==> config.mk <==
export PLATFORM = ihp-sg13g2
export DESIGN_NAME = mdio_slave_regs
export DESIGN_NICKNAME = d
export VERILOG_FILES = /design/src/rtl/mdio_slave_regs.sv
export SDC_FILE = /design/constraint.sdc
export NUM_CORES = 1
export LEC_CHECK = 0
export BUFFER_PORTS_ARGS = -buffer_cell sg13g2_buf_2
export CELL_PAD_IN_SITES_DETAIL_PLACEMENT = 1
export CELL_PAD_IN_SITES_GLOBAL_PLACEMENT = 2
export CORE_ASPECT_RATIO = 0.75
export CORE_MARGIN = 22
export CORE_UTILIZATION = 42
export CTS_BUF_LIST = sg13g2_buf_8
export CTS_CLUSTER_SIZE = 8
export DETAILED_ROUTE_END_ITERATION = 16
export PLACE_DENSITY = 0.95
export SYNTH_ARGS = -nofsm -noshare
export SYNTH_HDL_FRONTEND = slang
export SYNTH_SLANG_ARGS = --single-unit
==> constraint.sdc <==
create_clock -name sys_clk_50 -period 4.11 [get_ports sys_clk_50]
set_clock_uncertainty 0.2 [all_clocks]
set_input_delay 0.411 -clock sys_clk_50 [delete_from_list [all_inputs] [get_ports sys_clk_50]]
set_output_delay 0.411 -clock sys_clk_50 [all_outputs]
set_load 0.05 [all_outputs]
==> src/rtl/mdio_slave_regs.sv <==
// Clause-22 MDIO responder (PHY side) running entirely in the system clock
// domain. MDC and MDIO are oversampled; each synchronized MDC rising edge
// samples one bit and is the only event that advances the frame FSM.
// Exposes NUM_REGS read/write 16-bit registers plus a read-only status word.
module mdio_slave_regs #(
  parameter logic [4:0] PHY_ADDR    = 5'd1,
  parameter int         NUM_REGS    = 8,
  parameter logic [4:0] STATUS_ADDR = 5'd31,
  parameter int         PRE_LEN     = 32
) (
  input  logic                    sys_clk_50,
  input  logic                    sys_rst,
  input  logic                    mdc,
  input  logic                    mdio_i,
  output logic                    mdio_o,
  output logic                    mdio_t,
  input  logic [15:0]             status_in,
  output logic [NUM_REGS*16-1:0]  regs_flat,
  output logic                    wr_strobe,
  output logic [4:0]              wr_addr,
  output logic [15:0]             wr_data,
  output logic                    rd_strobe,
  output logic                    busy
);

  localparam int              PCW     = $clog2(PRE_LEN + 1);
  localparam logic [PCW-1:0]  PRE_MAX = PCW'(PRE_LEN);
  localparam logic [PCW-1:0]  PRE_ONE = PCW'(1);
  localparam logic [PCW-1:0]  PRE_ZERO = PCW'(0);

  typedef enum logic [2:0] {
    S_IDLE  = 3'd0,
    S_ST2   = 3'd1,
    S_OP    = 3'd2,
    S_PHYAD = 3'd3,
    S_REGAD = 3'd4,
    S_TA1   = 3'd5,
    S_TA2   = 3'd6,
    S_DATA  = 3'd7
  } state_t;

  // Synchronizer and edge-detect registers
  logic mdc_s1_q, mdc_s2_q, mdc_prev_q;
  logic mdio_s1_q, mdio_s2_q;

  // FSM and frame datapath
  state_t                  state_q, state_d;
  logic                    busy_q;
  logic [PCW-1:0]          pre_cnt_q, pre_cnt_d;
  logic [3:0]              bit_cnt_q, bit_cnt_d;
  logic [1:0]              op_q, op_d;
  logic [4:0]              phyad_q, phyad_d;
  logic [4:0]              regad_q, regad_d;
  logic [14:0]             rx_q, rx_d;
  logic [15:0]             tx_q, tx_d;
  logic                    rd_act_q, rd_act_d;
  logic                    mdio_o_q, mdio_o_d;
  logic                    mdio_t_q, mdio_t_d;
  logic [NUM_REGS*16-1:0]  regs_q, regs_d;
  logic                    wr_strobe_q, wr_strobe_d;
  logic [4:0]              wr_addr_q, wr_addr_d;
  logic [15:0]             wr_data_q, wr_data_d;
  logic                    rd_strobe_q, rd_strobe_d;

  // Combinational helpers
  logic        mdc_rise_s;
  logic        bit_s;
  logic        last2_s, last5_s, last16_s;
  logic        phy_match_s, is_read_s, is_write_s;
  logic [4:0]  regad_full_s;
  logic [15:0] wdata_full_s;
  logic [15:0] rd_word_s;

  assign mdc_rise_s   = mdc_s2_q & ~mdc_prev_q;
  assign bit_s        = mdio_s2_q;
  assign last2_s      = (bit_cnt_q == 4'd1);
  assign last5_s      = (bit_cnt_q == 4'd4);
  assign last16_s     = (bit_cnt_q == 4'd15);
  assign phy_match_s  = (phyad_q == PHY_ADDR);
  assign is_read_s    = (op_q == 2'b10);
  assign is_write_s   = (op_q == 2'b01);
  assign regad_full_s = {regad_q[3:0], bit_s};
  assign wdata_full_s = {rx_q, bit_s};

  // Two-flop synchronizers for MDC/MDIO plus a delayed MDC copy for rise detection.
  always_ff @(posedge sys_clk_50) begin
    if (sys_rst) begin
      mdc_s1_q   <= 1'b0;
      mdc_s2_q   <= 1'b0;
      mdc_prev_q <= 1'b0;
      mdio_s1_q  <= 1'b0;
      mdio_s2_q  <= 1'b0;
    end else begin
      mdc_s1_q   <= mdc;
      mdc_s2_q   <= mdc_s1_q;
      mdc_prev_q <= mdc_s2_q;
      mdio_s1_q  <= mdio_i;
      mdio_s2_q  <= mdio_s1_q;
    end
  end

  // Read data mux for the register address whose last bit is being sampled;
  // the status word wins if it overlaps the RW register range.
  always_comb begin
    rd_word_s = 16'h0000;
    for (int i = 0; i < NUM_REGS; i++) begin
      if (regad_full_s == 5'(i)) begin
        rd_word_s = regs_q[i*16 +: 16];
      end else begin
        rd_word_s = rd_word_s;
      end
    end
    if (regad_full_s == STATUS_ADDR) begin
      rd_word_s = status_in;
    end else begin
      rd_word_s = rd_word_s;
    end
  end

  // FSM state register; busy follows the state being entered.
  always_ff @(posedge sys_clk_50) begin
    if (sys_rst) begin
      state_q <= S_IDLE;
      busy_q  <= 1'b0;
    end else begin
      state_q <= state_d;
      busy_q  <= (state_d != S_IDLE);
    end
  end

  // FSM next-state logic; only a synchronized MDC rise moves the frame along.
  always_comb begin
    state_d = state_q;
    if (mdc_rise_s) begin
      case (state_q)
        S_IDLE:  state_d = (!bit_s && (pre_cnt_q == PRE_MAX)) ? S_ST2 : S_IDLE;
        S_ST2:   state_d = bit_s ? S_OP : S_IDLE;
        S_OP:    state_d = last2_s ? S_PHYAD : S_OP;
        S_PHYAD: state_d = last5_s ? S_REGAD : S_PHYAD;
        S_REGAD: state_d = last5_s ? S_TA1 : S_REGAD;
        S_TA1:   state_d = S_TA2;
        S_TA2:   state_d = S_DATA;
        S_DATA:  state_d = last16_s ? S_IDLE : S_DATA;
        default: state_d = S_IDLE;
      endcase
    end else begin
      state_d = state_q;
    end
  end

  // Per-state datapath: field capture, read latch/shift-out, write commit.
  always_comb begin
    pre_cnt_d   = pre_cnt_q;
    bit_cnt_d   = bit_cnt_q;
    op_d        = op_q;
    phyad_d     = phyad_q;
    regad_d     = regad_q;
    rx_d        = rx_q;
    tx_d        = tx_q;
    rd_act_d    = rd_act_q;
    mdio_o_d    = mdio_o_q;
    mdio_t_d    = mdio_t_q;
    regs_d      = regs_q;
    wr_strobe_d = 1'b0;
    wr_addr_d   = wr_addr_q;
    wr_data_d   = wr_data_q;
    rd_strobe_d = 1'b0;
    if (mdc_rise_s) begin
      case (state_q)
        S_IDLE: begin
          bit_cnt_d = 4'd0;
          if (bit_s) begin
            pre_cnt_d = (pre_cnt_q == PRE_MAX) ? PRE_MAX : (pre_cnt_q + PRE_ONE);
          end else begin
            pre_cnt_d = PRE_ZERO;
          end
        end
        S_ST2: begin
          pre_cnt_d = PRE_ZERO;
          bit_cnt_d = 4'd0;
        end
        S_OP: begin
          op_d      = {op_q[0], bit_s};
          bit_cnt_d = last2_s ? 4'd0 : (bit_cnt_q + 4'd1);
        end
        S_PHYAD: begin
          phyad_d   = {phyad_q[3:0], bit_s};
          bit_cnt_d = last5_s ? 4'd0 : (bit_cnt_q + 4'd1);
        end
        S_REGAD: begin
          regad_d   = regad_full_s;
          bit_cnt_d = last5_s ? 4'd0 : (bit_cnt_q + 4'd1);
          // The read word is captured as soon as the address is complete so
          // it is ready before the turnaround.
          if (last5_s && is_read_s && phy_match_s) begin
            rd_act_d    = 1'b1;
            tx_d        = rd_word_s;
            rd_strobe_d = 1'b1;
          end else begin
            rd_act_d    = 1'b0;
          end
        end
        S_TA1: begin
          // Drive the second turnaround bit low only for our own reads.
          if (rd_act_q) begin
            mdio_t_d = 1'b0;
            mdio_o_d = 1'b0;
          end else begin
            mdio_t_d = 1'b1;
            mdio_o_d = 1'b0;
          end
        end
        S_TA2: begin
          bit_cnt_d = 4'd0;
          if (rd_act_q) begin
            mdio_o_d = tx_q[15];
            tx_d     = {tx_q[14:0], 1'b0};
          end else begin
            mdio_o_d = 1'b0;
          end
        end
        S_DATA: begin
          rx_d = wdata_full_s[14:0];
          if (last16_s) begin
            bit_cnt_d = 4'd0;
            pre_cnt_d = PRE_ZERO;
            rd_act_d  = 1'b0;
            mdio_t_d  = 1'b1;
            mdio_o_d  = 1'b0;
            if (is_write_s && phy_match_s) begin
              wr_strobe_d = 1'b1;
              wr_addr_d   = regad_q;
              wr_data_d   = wdata_full_s;
              for (int i = 0; i < NUM_REGS; i++) begin
                if ((regad_q == 5'(i)) && (regad_q != STATUS_ADDR)) begin
                  regs_d[i*16 +: 16] = wdata_full_s;
                end else begin
                  regs_d[i*16 +: 16] = regs_q[i*16 +: 16];
                end
              end
            end else begin
              wr_strobe_d = 1'b0;
            end
          end else begin
            bit_cnt_d = bit_cnt_q + 4'd1;
            if (rd_act_q) begin
              mdio_o_d = tx_q[15];
              tx_d     = {tx_q[14:0], 1'b0};
            end else begin
              mdio_o_d = 1'b0;
            end
          end
        end
        default: begin
          pre_cnt_d = PRE_ZERO;
          bit_cnt_d = 4'd0;
          rd_act_d  = 1'b0;
          mdio_t_d  = 1'b1;
          mdio_o_d  = 1'b0;
        end
      endcase
    end else begin
      wr_strobe_d = 1'b0;
    end
  end

  // Datapath and register-file flops.
  always_ff @(posedge sys_clk_50) begin
    if (sys_rst) begin
      pre_cnt_q   <= PRE_ZERO;
      bit_cnt_q   <= 4'd0;
      op_q        <= 2'b00;
      phyad_q     <= 5'd0;
      regad_q     <= 5'd0;
      rx_q        <= 15'd0;
      tx_q        <= 16'h0000;
      rd_act_q    <= 1'b0;
      mdio_o_q    <= 1'b0;
      mdio_t_q    <= 1'b1;
      regs_q      <= {(NUM_REGS*16){1'b0}};
      wr_strobe_q <= 1'b0;
      wr_addr_q   <= 5'd0;
      wr_data_q   <= 16'h0000;
      rd_strobe_q <= 1'b0;
    end else begin
      pre_cnt_q   <= pre_cnt_d;
      bit_cnt_q   <= bit_cnt_d;
      op_q        <= op_d;
      phyad_q     <= phyad_d;
      regad_q     <= regad_d;
      rx_q        <= rx_d;
      tx_q        <= tx_d;
      rd_act_q    <= rd_act_d;
      mdio_o_q    <= mdio_o_d;
      mdio_t_q    <= mdio_t_d;
      regs_q      <= regs_d;
      wr_strobe_q <= wr_strobe_d;
      wr_addr_q   <= wr_addr_d;
      wr_data_q   <= wr_data_d;
      rd_strobe_q <= rd_strobe_d;
    end
  end

  // The pad is released the moment reset asserts, not a cycle later.
  assign mdio_t    = mdio_t_q | sys_rst;
  assign mdio_o    = mdio_o_q;
  assign regs_flat = regs_q;
  assign wr_strobe = wr_strobe_q;
  assign wr_addr   = wr_addr_q;
  assign wr_data   = wr_data_q;
  assign rd_strobe = rd_strobe_q;
  assign busy      = busy_q;

endmodule

==> ihp-sg13g2_excerpts/config.mk <==
# Excerpt of ihp-sg13g2/config.mk
# The design's config.mk overrides what is set with ?=.
export DONT_USE_CELLS += \
sg13g2_lgcp_1 \
sg13g2_sighold \
sg13g2_slgcp_1 \
sg13g2_dfrbp_2
export CORE_MARGIN ?= 17.5
export PLACE_DENSITY ?= 0.65
export MIN_ROUTING_LAYER    ?= Metal2
export MAX_ROUTING_LAYER    ?= Metal5
==> ihp-sg13g2_excerpts/tech.lef <==
# Excerpt of ihp-sg13g2/lef/sg13g2_tech.lef
LAYER Metal1
  TYPE ROUTING ;
  DIRECTION HORIZONTAL ;
  PITCH 0.42 ;
  WIDTH 0.16 ;
END Metal1
LAYER Metal2
  TYPE ROUTING ;
  DIRECTION VERTICAL ;
  PITCH 0.48 ;
  WIDTH 0.20 ;
END Metal2
LAYER Metal3
  TYPE ROUTING ;
  DIRECTION HORIZONTAL ;
  PITCH 0.42 ;
  WIDTH 0.20 ;
END Metal3
LAYER Metal4
  TYPE ROUTING ;
  DIRECTION VERTICAL ;
  PITCH 0.48 ;
  WIDTH 0.20 ;
END Metal4
LAYER Metal5
  TYPE ROUTING ;
  DIRECTION HORIZONTAL ;
  PITCH 0.42 ;
  WIDTH 0.20 ;
END Metal5
# Excerpt of ihp-sg13g2/lef/sg13g2_stdcell.lef
SITE CoreSite
  CLASS CORE ;
  SIZE 0.48 BY 3.78 ;
END CoreSite
==> ihp-sg13g2_excerpts/setRC.tcl <==
# Excerpt of ihp-sg13g2/setRC.tcl
# kohm/um and pF/um, for estimates until the routed wires are extracted.
set_layer_rc -layer Metal2 -resistance 2.53519E-03 -capacitance 1.69121E-04
set_layer_rc -layer Metal3 -resistance 1.54329E-03 -capacitance 1.82832E-04
set_layer_rc -layer Metal4 -resistance 6.31424E-04 -capacitance 1.66454E-04
set_layer_rc -layer Metal5 -resistance 6.84051E-04 -capacitance 8.57431E-05
set_wire_rc -signal -resistance 2.07259E-03 -capacitance 1.73072E-04
set_wire_rc -clock -resistance 2.48603E-03 -capacitance 1.44812E-04
==> ihp-sg13g2_excerpts/cells.lib <==
/* An excerpt, not the whole library; the values are those that the flow read. It holds, for a
   selection of cell families, the type with the most total area after synthesis of run 1. It also
   covers part of the worst setup path after synthesis of run 1. Some of that path's arcs have their
   delay table, with only the index points near the path's slews and loads. Further tables are
   examples, with their first few index points only. Everything else is left out. */
/* ihp-sg13g2/lib/sg13g2_stdcell_typ_1p20V_25C.lib */
library (sg13g2_stdcell_typ_1p20V_25C) {
  delay_model : table_lookup;
  capacitive_load_unit (1,pf);
  leakage_power_unit : "1pW";
  time_unit : "1ns";
  voltage_unit : "1V";
  input_threshold_pct_fall : 50;
  input_threshold_pct_rise : 50;
  nom_temperature : 25;
  nom_voltage : 1.2;
  output_threshold_pct_fall : 50;
  output_threshold_pct_rise : 50;
  slew_lower_threshold_pct_fall : 20;
  slew_lower_threshold_pct_rise : 20;
  slew_upper_threshold_pct_fall : 80;
  slew_upper_threshold_pct_rise : 80;
  operating_conditions (sg13g2_stdcell_typ_1p20V_25C) {
    process : 1;
    temperature : 25;
    voltage : 1.2;
  }
  lu_table_template (TIMING_DELAY_7x7ds1) {
    variable_1 : input_net_transition;
    variable_2 : total_output_net_capacitance;
  }
  power_lut_template (passive_POWER_7x1ds1) {
    variable_1 : input_transition_time;
  }
  cell (sg13g2_a21oi_1) {
    area : 9.072;
    cell_leakage_power : 114.477;
    pin (Y) {
      direction : "output";
      function : "!((A1*A2)+B1)";
      max_capacitance : 0.3;
    }
    pin (A1) {
      direction : "input";
      capacitance : 0.00301392;
    }
    pin (A2) {
      direction : "input";
      capacitance : 0.00304949;
    }
    pin (B1) {
      direction : "input";
      capacitance : 0.00287829;
    }
  }
  cell (sg13g2_buf_1) {
    area : 7.2576;
    cell_leakage_power : 110.317;
    pin (X) {
      direction : "output";
      function : "A";
      max_capacitance : 0.3;
    }
    pin (A) {
      direction : "input";
      capacitance : 0.00226339;
    }
  }
  cell (sg13g2_buf_16) {
    area : 45.36;
    pin (X) {
      direction : "output";
      function : "A";
      max_capacitance : 4.8;
      timing () {
        related_pin : "A";
        timing_sense : positive_unate;
        timing_type : combinational;
        cell_fall (TIMING_DELAY_7x7ds1) {
          index_1 ("0.0186, 0.0966");
          index_2 ("0.001, 0.3744, 0.624");
          values ( \
            "0.0631229, 0.12956, 0.165312", \
            "0.100157, 0.167888, 0.203552" \
          );
        }
      }
    }
    pin (A) {
      direction : "input";
      capacitance : 0.0170499;
    }
  }
  cell (sg13g2_dfrbpq_1) {
    area : 48.9888;
    cell_leakage_power : 510.516;
    pin (Q) {
      direction : "output";
      function : "IQ";
      max_capacitance : 0.3;
      timing () {
        related_pin : "CLK";
        timing_sense : non_unate;
        timing_type : rising_edge;
        cell_rise (TIMING_DELAY_7x7ds1) {
          index_1 ("0.0186, 0.0966");
          index_2 ("0.001, 0.0234");
          values ( \
            "0.156312, 0.221556", \
            "0.193883, 0.259702" \
          );
        }
      }
    }
    pin (CLK) {
      direction : "input";
      capacitance : 0.00276968;
      internal_power () {
        rise_power (passive_POWER_7x1ds1) {
          index_1 ("0.0186, 0.0966, 0.174");
          values ( \
            "0.0110468, 0.0106605, 0.0106869" \
          );
        }
      }
    }
    pin (D) {
      direction : "input";
      capacitance : 0.00141962;
    }
    pin (RESET_B) {
      direction : "input";
      capacitance : 0.00508666;
    }
    ff (IQ,IQN) {
      clear : "RESET_B'";
      clocked_on : "CLK";
      next_state : "D";
    }
  }
  cell (sg13g2_nand2_1) {
    area : 7.2576;
    cell_leakage_power : 81.2456;
    pin (Y) {
      direction : "output";
      function : "!(A*B)";
      max_capacitance : 0.3;
    }
    pin (A) {
      direction : "input";
      capacitance : 0.00288593;
    }
    pin (B) {
      direction : "input";
      capacitance : 0.00297812;
    }
  }
  cell (sg13g2_nand2_2) {
    area : 10.8864;
    pin (Y) {
      direction : "output";
      function : "!(A*B)";
      max_capacitance : 0.6;
      timing () {
        related_pin : "B";
        timing_sense : negative_unate;
        timing_type : combinational;
        cell_fall (TIMING_DELAY_7x7ds1) {
          index_1 ("0.0186, 0.0966");
          index_2 ("0.001, 0.0468");
          values ( \
            "0.0335398, 0.133185", \
            "0.0573555, 0.170153" \
          );
        }
      }
    }
    pin (A) {
      direction : "input";
      capacitance : 0.00559162;
    }
    pin (B) {
      direction : "input";
      capacitance : 0.00571313;
    }
  }
  cell (sg13g2_nor4_2) {
    area : 21.7728;
    pin (Y) {
      direction : "output";
      function : "!(A+B+C+D)";
      max_capacitance : 0.6;
      timing () {
        related_pin : "B";
        timing_sense : negative_unate;
        timing_type : combinational;
        cell_rise (TIMING_DELAY_7x7ds1) {
          index_1 ("0.0186, 0.0966, 0.174");
          index_2 ("0.001, 0.0468");
          values ( \
            "0.106402, 0.381209", \
            "0.131772, 0.407908", \
            "0.148284, 0.429142" \
          );
        }
      }
    }
    pin (A) {
      direction : "input";
      capacitance : 0.00575888;
    }
    pin (B) {
      direction : "input";
      capacitance : 0.00571716;
    }
    pin (C) {
      direction : "input";
      capacitance : 0.00567206;
    }
    pin (D) {
      direction : "input";
      capacitance : 0.00553397;
    }
  }
  cell (sg13g2_or3_1) {
    area : 12.7008;
    pin (X) {
      direction : "output";
      function : "(A+B+C)";
      max_capacitance : 0.3;
      timing () {
        related_pin : "B";
        timing_sense : positive_unate;
        timing_type : combinational;
        cell_fall (TIMING_DELAY_7x7ds1) {
          index_1 ("0.0186, 0.0966, 0.174");
          index_2 ("0.001, 0.0234");
          values ( \
            "0.128107, 0.203094", \
            "0.156272, 0.231527", \
            "0.177169, 0.254006" \
          );
        }
      }
    }
    pin (A) {
      direction : "input";
      capacitance : 0.00259423;
    }
    pin (B) {
      direction : "input";
      capacitance : 0.00252763;
    }
    pin (C) {
      direction : "input";
      capacitance : 0.00240308;
    }
  }
}
* Use of the excerpt's cells after synthesis of run 1
** Cells by type
- dfrbpq_1 :: count 216, total area 10581.6 µm²
- nand2_1 :: count 328, total area 2380.5 µm²
- a21oi_1 :: count 157, total area 1424.3 µm²
- buf_1 :: count 81, total area 587.9 µm²
- nand2_2 :: count 50, total area 544.3 µm²
- nor4_2 :: count 8, total area 174.2 µm²
- or3_1 :: count 6, total area 76.2 µm²
- buf_16 :: count 1, total area 45.4 µm²
- other types (26) :: count 409, total area 4478.1 µm²
- all cells :: count 1256, total area 20292.4 µm²

* Cell delays on the worst setup path before layout of run 1
OpenSTA, ideal clock, no wires.
** Launch
- Path kind :: flip-flop to flip-flop
- Launch clock arrival :: 0.0000 ns
** Arcs
- dfrbpq_1 :: timing arc CLK to Q, transitions rise to rise, slew at the input 0.0000 ns, fanout 1, load capacitance 0.0087 pF, arc delay 0.1698 ns, output arrival 0.1698 ns
- buf_8 :: timing arc A to X, transitions rise to rise, slew at the input 0.0467 ns, fanout 10, load capacitance 0.0283 pF, arc delay 0.0802 ns, output arrival 0.2500 ns
- nand3b_1 :: timing arc C to Y, transitions rise to fall, slew at the input 0.0288 ns, fanout 1, load capacitance 0.0036 pF, arc delay 0.0790 ns, output arrival 0.3290 ns
- buf_4 :: timing arc A to X, transitions fall to fall, slew at the input 0.0604 ns, fanout 7, load capacitance 0.0197 pF, arc delay 0.0956 ns, output arrival 0.4246 ns
- or2_1 :: timing arc B to X, transitions fall to fall, slew at the input 0.0313 ns, fanout 1, load capacitance 0.0036 pF, arc delay 0.0986 ns, output arrival 0.5233 ns
- buf_4 :: timing arc A to X, transitions fall to fall, slew at the input 0.0302 ns, fanout 9, load capacitance 0.0246 pF, arc delay 0.0844 ns, output arrival 0.6076 ns
- or3_1 :: timing arc B to X, transitions fall to fall, slew at the input 0.0339 ns, fanout 1, load capacitance 0.0036 pF, arc delay 0.1421 ns, output arrival 0.7498 ns
- buf_4 :: timing arc A to X, transitions fall to fall, slew at the input 0.0364 ns, fanout 2, load capacitance 0.0225 pF, arc delay 0.0859 ns, output arrival 0.8357 ns
- buf_16 :: timing arc A to X, transitions fall to fall, slew at the input 0.0326 ns, fanout 10, load capacitance 0.0467 pF, arc delay 0.0779 ns, output arrival 0.9136 ns
- nor4_2 :: timing arc B to Y, transitions fall to rise, slew at the input 0.0251 ns, fanout 7, load capacitance 0.0273 pF, arc delay 0.2663 ns, output arrival 1.1799 ns
- buf_8 :: timing arc A to X, transitions rise to rise, slew at the input 0.2894 ns, fanout 10, load capacitance 0.0595 pF, arc delay 0.1696 ns, output arrival 1.3495 ns
- nand2_2 :: timing arc B to Y, transitions rise to fall, slew at the input 0.0532 ns, fanout 1, load capacitance 0.0060 pF, arc delay 0.0556 ns, output arrival 1.4051 ns
- a21oi_2 :: timing arc A2 to Y, transitions fall to rise, slew at the input 0.0445 ns, fanout 1, load capacitance 0.0014 pF, arc delay 0.0614 ns, output arrival 1.4665 ns
** At the end point
- Arrival time :: 1.4665 ns
- Required time :: 3.7826 ns
- Slack :: 2.3161 ns

==> results of run 1 <==
-- per-layer routing --
metal	up-vias	wire length [um]	part of all wire [%]
Metal5	-	184	0.30
Metal4	15	1590	2.6
Metal3	217	30500	50
Metal2	4839	28700	47
Metal1	5071	-	-
-- layout by cell type, fill, tap and decap left out, types with 14 or more instances in the layout --
master,instances
dfrbpq_1,216
nand2b_1,23
a22oi_1,44
inv_1,22
o21ai_1,42
nand3_1,18
buf_8,33
nor2_1,36
nor3_1,16
a21oi_2,50
tiehi,216
nor2b_1,17
nand4_1,14
buf_1,128
a221oi_1,18
buf_2,174
nand2_2,50
nand2_1,328
a21oi_1,157
-- report_power, final --
part           switching [mW]  internal, mW  total (mW)
clock network           0.542         0.592        1.14
registers             0.00181          2.84        2.84
logic                  0.0692        0.0156      0.0849
total                   0.613          3.45        4.07
-- worst reg2reg max path, stage delays in order (launching register included) --
cell and delay, ns:
dfrbpq_1 0.23, buf_1 0.21, buf_1 0.19, nor3_1 0.80, buf_1 0.31, nand2_1 0.10, o21ai_1 0.11, a221oi_1 0.10
a221oi_1 0.18, a21o_1 0.11
-- worst paths after layout --
path / start / end / slack [ns] / cells after the start
max: bit_s / tx_q[9] / 1.46 / 9
min reg2reg: mdio_s1_q / bit_s / 0.06 / 1
min: mdio_s1_q / bit_s / 0.06 / 1
max reg2reg: bit_s / tx_q[9] / 1.46 / 9
-- registers in the layout (all words and copies together), names as in the netlist, 3 cells and up --
name / cells
wr_addr: 5
bit_cnt_q: 4
tx_q: 16
wr_data: 16
pre_cnt_q: 6
state_q: 3
rx_q: 15
regad_q: 5
regs_flat: 128
phyad_q: 5
-- final cells by class --
class                           instances  area (um^2)
Fill cell                            3340        23900
Sequential cell                       216        10600
Multi-Input combinational cell        895         8420
Timing Repair Buffer                  302         2510
Tie cell                              216         1570
Clock buffer                           33          778
Inverter                               22          120
-- through the flow --
| step | setup WS (ns) | total power, mW | util, % | instances | instance area [um^2] |
|---|---|---|---|---|---|
| 2_1_floorplan | 2.32 | 2.93 | - | 1471 | 21900 |
| 3_3_place_gp | 1.55 | 2.95 | 48.4 | 1651 | 23200 |
| 3_5_place_dp | 1.52 | 2.95 | 48.4 | 1651 | 23200 |
| 4_1_cts | 1.49 | 4.06 | 50.0 | 1684 | 24000 |
| 5_1_grt | 1.27 | 4.15 | 50.0 | 1684 | 24000 |
| 6_report | 1.46 | 4.07 | 50.0 | 1684 | 24000 |
-- logic make-up after synthesis --
group	Yosys count	share of synthesized area [%]
AND/OR/NAND/NOR	561	23.6
XOR/XNOR	2	0.143
flip-flops	216	52.1
multiplexers	8	0.814
buffers and inverters	144	6.35
other	1	0.0358
AO/OA/AOI/OAI	324	16.9
==> results.txt, run 1 <==
status - completed
overall routing resource usage - 11.3%
Synth-to-Final Area Change - 18.1%
clock buffer depth - 3
clock tree from TritonCTS - built
Antenna diodes - 0
Core Box Area - 47900 um^2
Post-DP HPWL - 49700 um
Avg Vias per Cell - 6.02
initial DRC count - 525
drt pass-1 iters - 4
Crit-path slowest cell - nor3_1
CP Max Fanout - 8
grt Metal3 use - 20.4%
average instance area after synthesis - 16.2 um^2
Fin. Hold Viols - 0
most frequent cell after synthesis - nand2_1
area leader, netlist - dfrbpq_1
fin nets - 1705
Max-Cap Viols - 0
Final setup viols - 0
DRC viols - 0
crit-path max cell delay - 0.80 ns
Post-Syn Area - 20300 um^2
initial antenna violation count - 0
worst slew pin tran - 0.994 ns
critical path class - reg -> reg
worst min-delay path category - reg -> reg
via count - 10100
synth unique cells - 34
Final Slew Violations - 0
Rel. slew slack - 60.3%
Setup Buffers After CTS - 0
delay-heaviest family, CP - simple AND/OR/NAND/NOR gates
gr ovfl total - 0
clock latency on the worst-skew pair - 0.27 ns
H-tree levels - 2
Die Area - 69800 um^2
Hold Buf Count CTS - 0
well-tap cell count - 0
Worst-path clk slew - 0.03 ns
Max VDD drop - 0.00472 V
Metal4 usage - 0.299%
static leakage - 1430 nW
num rows - 50
Resize count post-CTS - 0
die width - 298 um
Final GP Congestion - 0.541
clock root cell - buf_8
first-pass GRT wire length - 89000 um
CTS Buf Count - 32
Buf+Inv Stages, Crit Path - 3
max-fanout violation count - 0
synth top area cells - dfrbpq_1, nand2_1, a21oi_1
fin crit period - 2.65 ns
type of origin of the critical path - flop
Gate Count Post-Synth - 1256
Total Routed Length - 61000 um
pin count of the biggest net entering global routing - 9
WP data arrival - 2.61 ns
Metal2 Track Usage GR - 24.9%
Worst Setup End Kind - flop
Critical Path Most Common Cell - buf_1
vias in the first global route - 10900
initial core utilization - 42.4%
power density over the cells - 170 nW/um^2
worst-path cell chain - buf_1, buf_1, nor3_1, buf_1, nand2_1, o21ai_1, a221oi_1, a221oi_1, a21o_1
setup tns final - 0 ns
RSZ-0062 raised after global routing - no
die height - 234 um
Post-synth top flop - dfrbpq_1
critical path required time - 4.07 ns
top post-synthesis cells by count - nand2_1, dfrbpq_1, a21oi_1
Seq cells post-synth - 216
WL/cell - 36.2 um
IO Count - 174
share of layout cells above drive strength 1 - 18.7%
clk sink count - 216
yosys warns - 1
IO buf count - 173
hold_ws - 0.0603 ns
register area share after synthesis - 52.1%
antenna-violating nets left - 0
Most Used Layer, Global Route - Metal2
Fmax - 377 MHz
share of the synthesized area in the top cell type - 52.1%
final critical-path share of the clock period - 64.6%
No activity file was read; power rests on OpenSTA's default activity.
==> inputs of run 2 (changes only) <==
--- a/config.mk
+++ b/config.mk
@@ -5,16 +5,17 @@
 export SDC_FILE = /design/constraint.sdc
 export NUM_CORES = 1
 export LEC_CHECK = 0
+export ABC_AREA = 1
 export BUFFER_PORTS_ARGS = -buffer_cell sg13g2_buf_2
 export CELL_PAD_IN_SITES_DETAIL_PLACEMENT = 1
 export CELL_PAD_IN_SITES_GLOBAL_PLACEMENT = 2
 export CORE_ASPECT_RATIO = 0.75
 export CORE_MARGIN = 22
-export CORE_UTILIZATION = 42
+export CORE_UTILIZATION = 38
 export CTS_BUF_LIST = sg13g2_buf_8
 export CTS_CLUSTER_SIZE = 8
 export DETAILED_ROUTE_END_ITERATION = 16
-export PLACE_DENSITY = 0.95
+export PLACE_DENSITY = 0.89
 export SYNTH_ARGS = -nofsm -noshare
 export SYNTH_HDL_FRONTEND = slang
 export SYNTH_SLANG_ARGS = --single-unit
==> constraint.sdc (replaced) <==
create_clock -name sys_clk_50 -period 2.74 [get_ports sys_clk_50]
set_clock_uncertainty 0.2 [all_clocks]
set_input_delay 0.274 -clock sys_clk_50 [delete_from_list [all_inputs] [get_ports sys_clk_50]]
set_output_delay 0.274 -clock sys_clk_50 [all_outputs]
set_load 0.05 [all_outputs]
==> results.txt, run 2 <==
status - completed
H-tree levels - 2 (unchanged)
clock root cell - buf_8
Core Box Area - 55900 um^2 (+17%)
pin count of the biggest net entering global routing - 9 (unchanged)
Rel. slew slack - 76.8% (+16 points)
initial antenna violation count - 0 (unchanged)
Die Area - 79600 um^2 (+14%)
worst-path cell chain - buf_1, buf_1, nand2_1, nor2_2, buf_1, buf_1, nand3_1, nand2_1, nor2_1, nand3_1, nand2_1, a21oi_1
multi-input logic area - 8960 um^2 (+6.4%)
average instance area after synthesis - 15.1 um^2 (-6.8%)
initial DRC count - 702 (+34%)
final critical-path share of the clock period - 83.4% (+19 points)
Fmax - 437 MHz (+16%)
Psw - 0.959 mW (+57%)
worst slew pin tran - 0.582 ns (-0.413 ns)
Max-Cap Viols - 0 (unchanged)
clock latency on the worst-skew pair - 0.29 ns (+0.02 ns)
die width - 319 um (+7.0%)
grt Metal3 use - 19.2% (-1.2 points)
critical path class - reg -> reg
hold_ws - 0.0506 ns (-0.00975 ns)
Worst Setup End Kind - flop
CP Max Fanout - 8 (unchanged)
clk sink count - 216 (unchanged)
register area share after synthesis - 49.3% (-2.9 points)
max reg flops - 128 (unchanged)
Final Slew Violations - 0 (unchanged)
clock buffer depth - 3 (unchanged)
top post-synthesis cells by count - dfrbpq_1, nand2_1, a21oi_1
overall routing resource usage - 10.9% (-0.46 points)
Switching Share - 15.6% (+0.53 points)
clock tree from TritonCTS - built
Post-DP HPWL - 54500 um (+9.8%)
fin nets - 1906 (+12%)
Comb power frac - 2.3% (+0.2 points)
Synth-to-Final Area Change - 17.3%
Total Power - 6.15 mW (+51%)
Clock power frac - 28.2% (+0.3 points)
die height - 250 um (+6.6%)
CTS Buf Count - 32 (unchanged)
first-pass GRT wire length - 97000 um (+9.0%)
IO buf count - 173 (unchanged)
WP data arrival - 2.24 ns (-0.37 ns)
share of layout cells above drive strength 1 - 18.1% (-0.62 points)
max-fanout violation count - 0 (unchanged)
Critical Path Most Common Cell - buf_1
Metal2 Track Usage GR - 24.2% (-0.64 points)
WL/cell - 35.5 um (-2.0%)
Antenna diodes - 0 (unchanged)
static leakage - 1830 nW (+27%)
Final Instance Count excl. Fillers - 1885 (+12%)
synth top area cells - dfrbpq_1, nand2_1, a21oi_1
Final setup viols - 0 (unchanged)
power density over the cells - 244 nW/um^2 (+44%)
Post-Syn Area - 21500 um^2 (+5.8%)
gr ovfl total - 0 (unchanged)
pre-CTS WS - 0.525 ns (-0.996 ns)
fin util - 45.0% (-5.0 points)
Total Routed Length - 67000 um (+9.7%)
most frequent cells in the layout - dfrbpq_1, tiehi, nand2_1, buf_2, a21oi_1
number of fill cells - 4114 (+23%)
RSZ-0062 raised after global routing - no
initial core utilization - 38.4% (-4.0 points)
final instance area - 25200 um^2 (+5.1%)
antenna-violating nets left - 0 (unchanged)
critical path required time - 2.69 ns (-1.38 ns)
Seq pwr share - 69.5% (-0.5 points)
Metal4 usage - 0.484% (+0.18 points)
IO Count - 174 (unchanged)
Final GP Congestion - 0.556 (+2.8%)
final worst slack - 0.454 ns (-1.00 ns)
Avg Vias per Cell - 6.00 (-0.41%)
Fin. Hold Viols - 0 (unchanged)
crit-path max cell delay - 0.27 ns (-0.53 ns)
Gate Count Post-Synth - 1427 (+14%)
Seq cells post-synth - 216 (unchanged)
fin crit period - 2.29 ns (-0.368 ns)
Resize count post-CTS - 0 (unchanged)
Internal Power - 5.19 mW (+50%)
register area - 10600 um^2 (unchanged)
via count - 11300 (+11%)
type of origin of the critical path - flop
area leader, netlist - dfrbpq_1
setup tns final - 0 ns (unchanged)
share of the synthesized area in the top cell type - 49.3% (-2.9 points)
Max VDD drop - 0.00619 V (+31%)
worst min-delay path category - in -> reg
vias in the first global route - 11800 (+8.7%)
num rows - 54 (+8.0%)
Placed Cells - 1850 (+12%)
drt pass-1 iters - 4 (unchanged)
most frequent cell after synthesis - dfrbpq_1
Crit-path slowest cell - buf_1
Cell Area, Placed - 24400 um^2 (+5.1%)
yosys warns - 1 (unchanged)
Post-synth top flop - dfrbpq_1
well-tap cell count - 0 (unchanged)
Worst-path clk slew - 0.04 ns (about the same)
DRC viols - 0 (unchanged)
Most Used Layer, Global Route - Metal2
synth unique cells - 29 (-15%)
## run 2: cell types whose count changed in the layout (fill, tap and decap cells not counted), moves of 19 or more
cell / previous run / this run
inv_1: 22 / 72
nor3_1: 16 / 59
buf_1: 128 / 161
a22oi_1: 44 / 0
nand2b_1: 23 / 4
nand4_1: 14 / 65
nand3_1: 18 / 141
nand2_1: 328 / 215
nor2_2: 0 / 22
nor2_1: 36 / 137
## run 2: critical path, delay by kind of cell (launching register included)
kind            cells  cell delay (ns)
buf+inv             4             0.94
compound gates      1             0.09
simple gates        7             0.74
flops               1             0.18
## run 2: cell type report
cell class,instances,share of cell area [%]
Clock buffer,33,3.09
Timing Repair Buffer,345,11.4
Tie cell,216,6.22
Sequential cell,216,42.0
Inverter,75,1.73
Multi-Input combinational cell,1000,35.6
## run 2: power by group through the flow
| stage | clock (mW) | sequential, mW | combinational [mW] |
|---|---|---|---|
| after global routing | 1.85 | 4.27 | 0.161 |
| after CTS | 1.73 | 4.27 | 0.136 |
| after floorplan | 0 | 4.32 | 0.0898 |
| after detailed placement | 0 | 4.32 | 0.133 |
| final | 1.73 | 4.27 | 0.143 |
| after global placement | 0 | 4.32 | 0.132 |
## run 2: logic make-up (layout without fill, tap and decap cells)
logic type      Yosys count  in the layout  share of synthesized area (%)
compound gates          268            268                           12.3
simple gates            732            732                           29.4
buf+inv                 210            453                           9.00
other cells               1            216                         0.0338
flops                   216            216                           49.3
## run 2: timing repair
| item | 4_1_cts | 5_1_grt |
|---|---|---|
| hold endpoints to repair | 2 | 0 |
| hold buffers | 2 | 0 |
| setup buffers | 0 | 0 |
## run 2: path summary, 6_finish.rpt
path              startpoint           end  slack (ns)  cells past startpoint
setup / recovery       bit_s      tx_q[12]        0.45                     12
hold / removal       sys_rst  pre_cnt_q[0]        0.05                      3
setup reg to reg       bit_s      tx_q[12]        0.45                     12
hold reg to reg     mdc_s1_q      mdc_s2_q        0.07                      1
## run 2: metal layers
| layer | vias up | wire length, um | part of all wire (%) |
|---|---|---|---|
| Metal5 | - | 14 | 0.021 |
| Metal4 | 6 | 2440 | 3.6 |
| Metal3 | 303 | 32900 | 49 |
| Metal2 | 5342 | 31600 | 47 |
| Metal1 | 5655 | - | - |
==> inputs of run 3 (changes only) <==
--- a/config.mk
+++ b/config.mk
@@ -5,17 +5,17 @@
 export SDC_FILE = /design/constraint.sdc
 export NUM_CORES = 1
 export LEC_CHECK = 0
-export ABC_AREA = 1
+export ABC_AREA = 0
 export BUFFER_PORTS_ARGS = -buffer_cell sg13g2_buf_2
 export CELL_PAD_IN_SITES_DETAIL_PLACEMENT = 1
 export CELL_PAD_IN_SITES_GLOBAL_PLACEMENT = 2
 export CORE_ASPECT_RATIO = 0.75
 export CORE_MARGIN = 22
-export CORE_UTILIZATION = 38
+export CORE_UTILIZATION = 35
 export CTS_BUF_LIST = sg13g2_buf_8
 export CTS_CLUSTER_SIZE = 8
 export DETAILED_ROUTE_END_ITERATION = 16
-export PLACE_DENSITY = 0.89
+export PLACE_DENSITY = 0.85
 export SYNTH_ARGS = -nofsm -noshare
 export SYNTH_HDL_FRONTEND = slang
 export SYNTH_SLANG_ARGS = --single-unit
==> constraint.sdc (replaced) <==
create_clock -name sys_clk_50 -period 1.9 [get_ports sys_clk_50]
set_clock_uncertainty 0.2 [all_clocks]
set_input_delay 0.19 -clock sys_clk_50 [delete_from_list [all_inputs] [get_ports sys_clk_50]]
set_output_delay 0.19 -clock sys_clk_50 [all_outputs]
set_load 0.05 [all_outputs]
==> results.txt, run 3 (synthesis results as in run 1) <==
status - completed
CTS Buf Count - 32 (unchanged)
vias in the first global route - 11100 (-6.4%)
Max-Cap Viols - 0 (unchanged)
Worst-path clk slew - 0.03 ns (about the same)
clk sink count - 216 (unchanged)
clock tree from TritonCTS - built
Max VDD drop - 0.00626 V (+1.2%)
Placed Cells - 1717 (-7.2%)
pre-CTS WS - -0.00412 ns (-0.529 ns)
max reg flops - 128 (unchanged)
Avg Vias per Cell - 5.73 (-4.5%)
Rel. slew slack - 83.5% (+6.7 points)
gr ovfl total - 0 (unchanged)
critical path required time - 1.86 ns (-0.83 ns)
Metal4 usage - 0.0777% (-0.41 points)
most frequent cells in the layout - nand2_1, tiehi, dfrbpq_1, buf_2, buf_1
drt pass-1 iters - 5 (+1)
die width - 322 um (+1.1%)
clock buffer depth - 3 (unchanged)
number of fill cells - 4057 (-1.4%)
Total Routed Length - 62200 um (-7.2%)
final instance area - 24800 um^2 (-1.3%)
initial antenna violation count - 0 (unchanged)
clock latency on the worst-skew pair - 0.29 ns (about the same)
Post-DP HPWL - 51500 um (-5.6%)
via count - 10100 (-11%)
Die Area - 81300 um^2 (+2.2%)
antenna-violating nets left - 0 (unchanged)
power density over the cells - 355 nW/um^2 (+45%)
critical path class - reg -> reg
Final setup viols - 0 (unchanged)
Final Instance Count excl. Fillers - 1764 (-6.4%)
register area - 10600 um^2 (about the same)
commonest non-fill, non-tap cell in the layout - nand2_1
worst min-delay path category - in -> reg
share of layout cells above drive strength 1 - 20.4% (+2.3 points)
die height - 253 um (+1.1%)
fin nets - 1785 (-6.3%)
static leakage - 1930 nW (+5.7%)
IO buf count - 173 (unchanged)
overall routing resource usage - 9.77% (-1.1 points)
Synth-to-Final Area Change - 22.4%
grt Metal3 use - 18.3% (-0.90 points)
H-tree levels - 2 (unchanged)
clock root cell - buf_8
Fin. Hold Viols - 0 (unchanged)
Worst Setup End Kind - flop
Fmax - 549 MHz (+26%)
Antenna diodes - 0 (unchanged)
initial DRC count - 443 (-37%)
CP Max Fanout - 8 (unchanged)
well-tap cell count - 0 (unchanged)
Cell Area, Placed - 23900 um^2 (-2.0%)
Core Box Area - 56700 um^2 (+1.4%)
first-pass GRT wire length - 89700 um (-7.5%)
type of origin of the critical path - flop
initial core utilization - 35.8% (-2.6 points)
IO Count - 174 (unchanged)
DRC viols - 0 (unchanged)
WL/cell - 35.2 um (-0.79%)
worst slew pin tran - 0.412 ns (-0.169 ns)
max-fanout violation count - 0 (unchanged)
WP data arrival - 1.78 ns (-0.46 ns)
pin count of the biggest net entering global routing - 9 (unchanged)
final critical-path share of the clock period - 95.8% (+12 points)
Metal2 Track Usage GR - 20.8% (-3.4 points)
num rows - 54 (unchanged)
final worst slack - 0.0790 ns (-0.375 ns)
Most Used Layer, Global Route - Metal2
multi-input logic area - 8430 um^2 (-5.9%)
Final Slew Violations - 0 (unchanged)
fin crit period - 1.82 ns (-0.465 ns)
Final GP Congestion - 0.525 (-5.7%)
-- run 3: worst max-delay path: stages (launching register included) --
cell and delay, ns:
dfrbpq_2 0.22, and4_1 0.18, nand3b_1 0.18, or3_1 0.20, buf_4 0.12, nor4_2 0.18, buf_8 0.14, buf_1 0.13
nand2_2 0.08, a21oi_2 0.08
-- run 3: layout make-up --
| type | count | share of cell area (%) |
|---|---|---|
| Sequential cell | 216 | 42.6 |
| Multi-Input combinational cell | 895 | 33.9 |
| Tie cell | 216 | 6.31 |
| Timing Repair Buffer | 382 | 13.5 |
| Inverter | 22 | 0.482 |
| Clock buffer | 33 | 3.13 |
-- run 3: power by group --
group | switching (mW) | internal [mW]
Sequential | 0.00459 | 6.15
Clock | 1.18 | 1.28
Combinational | 0.148 | 0.0451
Total | 1.33 | 7.48
-- run 3: timing repair --
| action | 4_1_cts | 5_1_grt |
|---|---|---|
| setup buffers | 2 | 9 |
| pin swaps | 1 | 7 |
| gates resized for setup | 1 | 13 |
| endpoints found under the setup margin | 2 | 137 |
| hold buffers | 3 | 0 |
| endpoints found under the hold margin | 4 | 0 |
-- run 3: final timing paths --
kind                 startpoint             to  slack (ns)  cells past startpoint
hold / removal    status_in[13]       tx_q[13]        0.06                      5
setup reg to reg   bit_cnt_q[1]  regs_flat[29]        0.08                      9
hold reg to reg       mdio_s1_q          bit_s        0.07                      1
setup / recovery   bit_cnt_q[1]  regs_flat[29]        0.08                      9
-- run 3: metrics by stage --
| stage | hold WS (ns) | TNS, ns | utilization (%) | power, mW |
|---|---|---|---|---|
| after floorplan | 0.0464 | 0 | - | 6.33 |
| after global placement | 0.0584 | -0.0197 | 42.1 | 6.40 |
| after detailed placement | 0.0578 | -0.00412 | 42.1 | 6.40 |
| after CTS | 0.0386 | 0 | 43.6 | 8.82 |
| after global routing | 0.0533 | -0.00156 | 43.8 | 9.00 |
| final | 0.0630 | 0 | 43.8 | 8.81 |
-- run 3: routing by layer --
| metal | vias up | routed length (um) |
|---|---|---|
| Metal2 | 4692 | 29200 |
| Metal3 | 170 | 31900 |
| Metal4 | 7 | 998 |
| Metal1 | 5238 | - |
| Metal5 | - | 96 |
